[config.mk]
export PLATFORM = asap7
export DESIGN_NAME = gshare_branch_predictor
export DESIGN_NICKNAME = d
export VERILOG_FILES = /design/src/rtl/gshare_branch_predictor.sv
export SDC_FILE = /design/constraint.sdc
export NUM_CORES = 1
export LEC_CHECK = 0
export BUFFER_PORTS_ARGS = -buffer_cell BUFx2_ASAP7_75t_R
export CORE_MARGIN = 2.5
export CORE_UTILIZATION = 62
export CORNER = WC
export CTS_CLUSTER_SIZE = 20
export DETAILED_ROUTE_END_ITERATION = 16
export PLACE_DENSITY_LB_ADDON = 0.1
export SETUP_SLACK_MARGIN = 40.0
export SYNTH_ARGS = -nofsm -noshare
export SYNTH_HDL_FRONTEND = slang
export SYNTH_SLANG_ARGS = --single-unit
[constraint.sdc]
# times in ps, capacitances in fF
create_clock -name clk -period 640 [get_ports clk]
set_input_delay 96 -clock clk [delete_from_list [all_inputs] [get_ports clk]]
set_output_delay 96 -clock clk [all_outputs]
set_load 2 [all_outputs]
[src/rtl/gshare_branch_predictor.sv]
// gshare_branch_predictor
//   Fetch-stage direction predictor. The table index is the fetch PC word
//   address XORed with a global history register (GHR). Each table entry is a
//   CTR_W-bit saturating counter. After reset, a sweep writes every entry to
//   weakly-not-taken before ready rises.
//
// Ports
//   clk, rst       clock; synchronous active-high reset
//   ready          table sweep finished, predictor usable
//   pr_valid       branch fetched this cycle; commits the speculative GHR shift
//   pr_pc          fetch PC (bit 0 ignored)
//   pr_taken       predicted direction (combinational)
//   pr_index       table index used (carried to up_index)
//   pr_ghr         GHR checkpoint used (carried to up_ghr)
//   up_valid       resolved branch update
//   up_index       index returned from pr_index
//   up_ghr         checkpoint returned from pr_ghr
//   up_taken       actual direction
//   up_mispredict  resolved direction differed from prediction
//   miss_count     saturating mispredict counter
module gshare_branch_predictor #(
  parameter int IDX_W  = 6,
  parameter int HIST_W = 6,
  parameter int CTR_W  = 2
) (
  input  logic              clk,
  input  logic              rst,
  output logic              ready,
  input  logic              pr_valid,
  input  logic [15:0]       pr_pc,
  output logic              pr_taken,
  output logic [IDX_W-1:0]  pr_index,
  output logic [HIST_W-1:0] pr_ghr,
  input  logic              up_valid,
  input  logic [IDX_W-1:0]  up_index,
  input  logic [HIST_W-1:0] up_ghr,
  input  logic              up_taken,
  input  logic              up_mispredict,
  output logic [15:0]       miss_count
);

  localparam int ENTRIES = 1 << IDX_W;
  localparam logic [CTR_W-1:0] CTR_INIT = {1'b0, {(CTR_W-1){1'b1}}};
  localparam logic [CTR_W-1:0] CTR_MAX  = '1;

  typedef enum logic {INIT, READY} state_t;

  state_t            state, state_n;
  logic [IDX_W-1:0]  ptr;
  logic [HIST_W-1:0] ghr, ghr_rep, ghr_spec;
  logic [IDX_W-1:0]  ghr_ext;
  logic [CTR_W-1:0]  ctr_tbl [ENTRIES];
  logic [CTR_W-1:0]  ctr_cur, ctr_nxt;
  logic              repair;

  // PC bits above the index and bit 0, and the checkpoint MSB, do not feed
  // any logic; fold them here so they are visibly accounted for.
  logic unused_bits;
  assign unused_bits = ^{pr_pc, up_ghr};

  assign ready = (state == READY);

  // GHR sits in the low bits of the index; upper bits are zero when
  // HIST_W < IDX_W.
  always_comb begin
    ghr_ext = '0;
    ghr_ext[HIST_W-1:0] = ghr;
  end

  assign pr_index = pr_pc[IDX_W:1] ^ ghr_ext;
  assign pr_ghr   = ghr;
  // Read sees the pre-update value; no same-cycle bypass.
  assign pr_taken = ready & ctr_tbl[pr_index][CTR_W-1];

  generate
    if (HIST_W == 1) begin : g_hist1
      assign ghr_rep  = up_taken;
      assign ghr_spec = pr_taken;
    end else begin : g_histn
      assign ghr_rep  = {up_ghr[HIST_W-2:0], up_taken};
      assign ghr_spec = {ghr[HIST_W-2:0], pr_taken};
    end
  endgenerate

  assign repair = up_valid & up_mispredict;

  // FSM
  always_ff @(posedge clk) begin
    if (rst) state <= INIT;
    else     state <= state_n;
  end

  always_comb begin
    state_n = state;
    case (state)
      INIT:    if (ptr == IDX_W'(ENTRIES - 1)) state_n = READY;
      READY:   state_n = READY;
      default: state_n = INIT;
    endcase
  end

  // Sweep pointer
  always_ff @(posedge clk) begin
    if (rst)                ptr <= '0;
    else if (state == INIT) ptr <= ptr + 1'b1;
  end

  // Counter update
  always_comb begin
    ctr_cur = ctr_tbl[up_index];
    ctr_nxt = ctr_cur;
    if (up_taken) begin
      if (ctr_cur != CTR_MAX) ctr_nxt = ctr_cur + 1'b1;
    end else begin
      if (ctr_cur != '0)      ctr_nxt = ctr_cur - 1'b1;
    end
  end

  // Table has no reset; the INIT sweep establishes its contents.
  always_ff @(posedge clk) begin
    if (!rst) begin
      if (state == INIT)  ctr_tbl[ptr]      <= CTR_INIT;
      else if (up_valid)  ctr_tbl[up_index] <= ctr_nxt;
    end
  end

  // GHR: mispredict repair wins over a same-cycle speculative shift.
  always_ff @(posedge clk) begin
    if (rst)           ghr <= '0;
    else if (ready) begin
      if (repair)        ghr <= ghr_rep;
      else if (pr_valid) ghr <= ghr_spec;
    end
  end

  always_ff @(posedge clk) begin
    if (rst)                                   miss_count <= '0;
    else if (ready && repair && miss_count != 16'hFFFF) miss_count <= miss_count + 16'd1;
  end

endmodule

==> run_results.csv, run 1 <==
group,metric,value,unit
finish,design_area,150.7,µm²
floorplanning,fp.dieW,19.92,µm
routing,detail-route-antenna-nets,0,
critical_path,reg2regPathDepth,7,
logic_synthesis,synth_area_leaders,"DFFHQNx1 33%, NAND2x1 12%, OA211x2 7.4%",
outcome,violations,"negative setup slack",
finish,final_cells,1326,
floorplanning,rows,54,
floorplanning,boundaryPins,64,
cts,clkSlewWorstSetupHoldPaths,26,ps
placed_design,port_buffers,52,
floorplanning,core,216.5,µm²
sta,tightest_slew,215.5,ps
floorplanning,start_util,63.72,%
floorplanning,dieArea,396.7,µm²
logic_synthesis,ys_seq_elements,157,
grt,overflow,0,
sta,finClkSkew,9.587,ps
critical_path,end_kind,"output port",
min_path,hold_class,"in -> reg",
logic_synthesis,yosysMostFrequentCell,"NAND2x1",
routing,vias_per_cell,7.943,
power,ir_drop,2.615,mV
cts,cts_hold_buf,0,
cts,insertion_delay,129,ps
cts,cts_sinks,157,
placed_design,dp_hpwl,2242,µm
logic_synthesis,syn_area,138.0,µm²
sta,fin_ws,-86.18,ps
power,power.density,3652,nW/µm²
sta,finalSetupViolCount,1,
critical_path,arrival,630,ps
logic_synthesis,ys_warn_count,1,
routing,drc,0,
grt,grt_max_degree,46,
power,power,0.5502,mW
critical_path,r2r_setup_slack,81,ps
logic_synthesis,yosysUniqueCellTypes,34,
logic_synthesis,synthCells,1163,
cts,clockRootBuffer,"BUFx4",
critical_path,critPathLaunchType,"flip-flop",
routing,firstDrtPassIters,4,
logic_synthesis,synth_top_cell_by_area,"DFFHQNx1",
sta,final.setup.tns,-86.18,ps
floorplanning,chipHeight,19.92,µm
sta,fin_crit_sh,113.5,%
logic_synthesis,synthFlopType,"DFFHQNx1",
cts,clockBufferDepth,2,
logic_synthesis,synthTopCellsByCount,"193 x NAND2x1, 157 x DFFHQNx1, 125 x INVx1",
routing,drt_wl_total,3171,µm
cts,numCtsBuffers,17,
min_path,hold_depth,3,
sta,drv_slew,0,
finish,antennaDiodeCount,0,
sta,max_freq,1.377,GHz
grt,grt_pass1_vias,9128,
sta,fin_crit,726.2,ps
finish,syn_to_final_growth,9.204,%
finish,post_route_cells_drive_above_1_share,36.37,%
sta,slew_headroom,32.66,%
placed_design,place_inst,1291,
outcome,status,"finished, violations left",
min_path,hold_end,"pr_ghr[0]$_SDFFE_PP0P_",
placed_design,placed_cell_area,142.8,µm²
finish,fin_nets,1239,
logic_synthesis,synthArstFlopShare,0,%
critical_path,path_max_fanout,18,
cts,cts_tree,"built",
critical_path,criticalPathCategory,"reg -> out",
sta,hold_viol,0,
finish,fill_cells,1198,
routing,num_vias,10530,
critical_path,timing.rr.start,"ready$_SDFF_PP0_",
sta,rsz0062_at_grt,"true",
sta,finalHoldWorstSlack,32.24,ps
min_path,min_from,"up_taken",
routing,wl_per_cell,2.391,µm
grt,track_usage,9.593,%
routing,drt_iter0_markers,218,
grt,grt_first_pass_wirelength,4868,µm
logic_synthesis,synth_nets,1197,
power,p_leak,1943,nW
placed_design,gp_congestion,0.5945,
job,cap_violations,0,
critical_path,critPathRequiredTime,544,ps
logic_synthesis,syn-mean-instance-area,0.1186,µm²
logic_synthesis,synth_seq_area_share,33.18,%
logic_synthesis,synth_top_area_share,33.18,%
critical_path,rr_endpoint,"ctr_tbl[11][0]$_DFFE_PP_",
cts,htree_levels,4,
worst max-delay path, stage by stage (launching register included):
cell      delay, ps
DFFHQNx1         86
XOR2x2           72
BUFx6f           47
NAND2x1          18
OA211x2          54
OR5x1            72
AND2x2           34
AND4x1           23
OR3x1            48
BUFx2            39
through the flow:
step / util [%] / setup slack (ps)
floorplan: - / 61.87
global placement: 65.94 / -29.21
detailed placement: 65.94 / -28.19
CTS: 69.49 / -88.45
global route: 69.59 / -107.4
finish: 69.59 / -86.18
final cells by class:
type                       instances  area, µm²  share of cell area [%]
clock inverter                    11      2.406                   1.597
inverter                         129      5.745                   3.813
tap                              108      3.149                   2.090
sequential                       157      45.78                   30.39
timing repair buffer             106      8.894                   5.903
clock buffer                      21      5.118                   3.397
multi-input combinational        794      79.58                   52.82
timing repair:
item,in CTS,in global routing
cloned,0,0
pin swaps,1,1
gates resized for setup,4,0
setup buffers,0,3
setup endpoints to repair,1,1
layout by cell type, fill, tap and decap left out, types with 2 or more instances in the layout:
cell	n
AO21x1	55
OR2x2	36
BUFx24	4
XNOR2x2	8
AND2x2	53
OAI21x1	9
AND4x1	9
INVx6	2
CKINVDCx8	2
OR5x1	17
OA33x2	3
BUFx10	16
XOR2x2	4
BUFx3	11
OR4x1	18
INVx1	124
AOI21x1	3
INVx3	5
AO21x2	2
OA22x2	37
OA211x2	87
OA21x2	37
AOI211x1	5
AO32x1	3
BUFx2	82
BUFx6f	10
NAND2x1	193
NOR2x1	65
AO22x2	27
OR3x1	36
DFFHQNx1	157
INVx2	3
BUFx5	2
AO33x2	3
MAJx2	2
AND3x1	80
CKINVDCx5p33	3
power breakdown:
group          switching [mW]  internal [mW]  total [mW]
clock                   0.103          0.145       0.248
sequential            0.00203          0.234       0.236
combinational          0.0380         0.0264      0.0658
total                   0.143          0.405       0.550
how the worst max path moves through the flow:
stage / from / endpoint / slack (ps) / cells past startpoint
floorplan: up_index[2] / ctr_tbl[15][1]$_DFFE_PP_ / 62 / 11
global placement: up_index[1] / ctr_tbl[50][0]$_DFFE_PP_ / -29 / 10
detailed placement: up_index[1] / ctr_tbl[6][0]$_DFFE_PP_ / -28 / 10
CTS: pr_ghr[1]$_SDFFE_PP0P_ / pr_taken / -88 / 9
global route: pr_ghr[1]$_SDFFE_PP0P_ / pr_taken / -107 / 9
finish: pr_ghr[1]$_SDFFE_PP0P_ / pr_taken / -86 / 9
logic make-up after synthesis:
group | Yosys count | synth area share (%)
and+or+nand+nor | 507 | 32.79
AOI/OAI and AO/OA | 273 | 23.30
buffers and inverters | 212 | 9.141
DFF | 157 | 33.18
xor gates and xnor gates | 12 | 1.395
adders and majority gates | 2 | 0.1902
layer usage:
metal	share of wire (%)	up-vias	wire length, µm	track usage (%)
M1	-	4051	-	-
M2	37	5728	1162	21.69
M3	50	673	1595	20.19
M4	10	80	329	2.140
M5	2.6	0	83	2.176
M6	0	0	0	0
M7	0	-	0	0
state kept, by name, summed over array words and instances, names as in the netlist:
register    flops
ctr_tbl       128
miss_count     16
pr_ghr          6
ptr             6
ready           1
No activity file was read; power rests on OpenSTA's default activity.
==> run 2: changes to the inputs <==
Settings changed: CORE_ASPECT_RATIO set to 1.2, SKIP_CTS_REPAIR_TIMING set to 1.
==> run 2 against run 1 <==
  * The flow still finishes with violations (negative setup slack)
  * Flip-flop and latch count is the same
  * Largest power group is now sequential cells
  * Utilization rose by 0.15 points
  * Combinational power hardly changed
  * Non-clock buffer count is 5 higher
  * Die area up 0.15%
  * Setup slack worse by 12 ps
  * Sequential power barely moved
  * Wire length decreased by 0.95%
==> run_results.csv, run 2 (synthesis gave the netlist of run 1 again) <==
group,metric,value,unit
critical_path,critPathMaxStageDelay,90,ps
placed_design,gp_congestion,0.6201,
critical_path,crit_end,"pr_taken",
routing,detail-route-antenna-nets,0,
critical_path,crit_buf_inv,2,
placed_design,port_buffers,52,
critical_path,critPathLaunchType,"flip-flop",
critical_path,criticalPathCategory,"reg -> out",
sta,max_freq,1.355,GHz
finish,layout_common_cells,"193 x NAND2x1, 157 x DFFHQNx1, 125 x INVx1",
floorplanning,fp.dieW,18.62,µm
routing,drt_iter0_markers,300,
grt,grt_max_degree,35,
grt,grt_pass1_vias,9329,
grt,overflow,0,
floorplanning,core,215.9,µm²
power,power.density,3431,nW/µm²
critical_path,path_delay_family,"simple AND/OR/NAND/NOR gates",
finish,final_common_cell,"NAND2x1",
finish,regMostFlops,"ctr_tbl",
sta,fin_crit_sh,115.3,%
sta,fin_ws,-97.95,ps
finish,largest_registers,"ctr_tbl (128), miss_count (16)",
outcome,violations,"negative setup slack",
placed_design,pre_cts_slack,-19.12,ps
grt,grt_first_pass_wirelength,4808,µm
power,p_leak,1930,nW
cts,cts_sinks,157,
finish,largest_reg_flops,128,
sta,slew_headroom,22.35,%
routing,drc,0,
cts,clockRootBuffer,"BUFx4",
sta,hold_viol,0,
cts,clkSlewWorstSetupHoldPaths,29,ps
cts,cts_tree,"built",
cts,htree_levels,4,
grt,track_usage,9.364,%
cts,numCtsBuffers,17,
sta,drv_slew,0,
routing,wirelength_m2,1086,µm
routing,vias_per_cell,7.725,
sta,tightest_slew,248.5,ps
critical_path,reg2regPathDepth,8,
sta,rsz0062_at_grt,"true",
critical_path,crit_cells,9,
cts,clockBufferDepth,2,
finish,post_route_cells_drive_above_1_share,36.96,%
placed_design,dp_hpwl,2298,µm
critical_path,path_max_fanout,25,
min_path,hold_class,"in -> reg",
critical_path,timing.rr.start,"ready$_SDFF_PP0_",
critical_path,crit_path_top_delay_cell,"DFFHQNx1",
finish,antennaDiodeCount,0,
sta,fin_crit,738.0,ps
critical_path,crit_chain,"XOR2x2, BUFx10, NAND2x1, OA211x2, OR4x1, AND4x1, AND3x1, OR3x1, BUFx2",
critical_path,startpoint,"pr_ghr[1]$_SDFFE_PP0P_",
routing,num_vias,10360,
floorplanning,dieArea,397.3,µm²
job,cap_violations,0,
critical_path,r2r_setup_slack,59,ps
floorplanning,chipHeight,21.34,µm
sta,finClkSkew,9.831,ps
routing,firstDrtPassIters,6,
sta,finalSetupViolCount,1,
placed_design,place_inst,1305,
routing,drt_wl_total,3141,µm
routing,m4WireLength,385,µm
routing,top_layer_used,"M6",
outcome,status,"finished, violations left",
critical_path,critPathRequiredTime,544,ps
routing,wl_m3,1587,µm
finish,fin_nets,1244,
critical_path,arrival,642,ps
finish,final_cells,1341,
floorplanning,rows,59,
routing,wl_per_cell,2.342,µm
power,ir_drop,1.906,mV
floorplanning,boundaryPins,64,
finish,syn_to_final_growth,9.140,%
cts,insertion_delay,128,ps
floorplanning,start_util,63.90,%
critical_path,rr_endpoint,"ctr_tbl[38][0]$_DFFE_PP_",
critical_path,end_kind,"output port",
## run 2: cell types whose count changed in the layout (fill, tap and decap cells not counted), sizes merged
cell | previous run | this run
BUF | 127 | 130
INV | 134 | 136
## run 2: routing by layer
metal / track usage [%] / up-vias
M1: - / 4061
M2: 20.29 / 5584
M3: 19.58 / 649
M4: 3.263 / 63
M5: 2.198 / 2
M6: 0 / 0
M7: 0 / -
## run 2: tightest hold or removal path, stage by stage
cell,delay [ps]
BUFx2,24
NAND2x1,15
OA211x2,34
AOI211x1,14
## run 2: power breakdown
group,internal (mW),switching [mW],total [mW]
combinational,0.0272,0.0375,0.0661
sequential,0.234,0.00202,0.236
clock,0.111,0.103,0.214
## run 2: final cells by class
cell class / instances / area, µm²
clock buffers: 19 / 3.878
clock inverters: 13 / 2.683
fillers: 1202 / 65.33
inverters: 129 / 5.745
multi-input cells: 794 / 79.74
flip-flops and latches: 157 / 45.78
well taps: 118 / 3.441
repair buffers: 111 / 9.317
## run 2: how the worst min path moves through the flow
| stage | start | endpoint | slack [ps] | cells after the start |
|---|---|---|---|---|
| 4_1_cts | up_ghr[2] | pr_ghr[3]$_SDFFE_PP0P_ | 31 | 4 |
| 5_1_grt | up_ghr[1] | pr_ghr[2]$_SDFFE_PP0P_ | 27 | 4 |
| 6_report | up_ghr[2] | pr_ghr[3]$_SDFFE_PP0P_ | 33 | 4 |
| 3_3_place_gp | pr_ghr[5]$_SDFFE_PP0P_ | pr_ghr[5]$_SDFFE_PP0P_ | 96 | 1 |
| 3_5_place_dp | pr_ghr[5]$_SDFFE_PP0P_ | pr_ghr[5]$_SDFFE_PP0P_ | 96 | 1 |
| 2_1_floorplan | pr_ghr[5]$_SDFFE_PP0P_ | pr_ghr[5]$_SDFFE_PP0P_ | 93 | 1 |
## run 2: through the flow
stage	TNS (ps)	power (mW)	hold WS (ps)	area [µm²]	utilization (%)
2_1_floorplan	0	0.2972	92.60	138.0	-
3_3_place_gp	-1072	0.3097	96.48	143.5	66.46
6_report	-97.95	0.5166	33.14	150.6	69.74
4_1_cts	-112.4	0.5167	30.70	150.1	69.50
3_5_place_dp	-1443	0.3098	96.41	143.5	66.46
5_1_grt	-117.2	0.5278	27.30	150.6	69.74
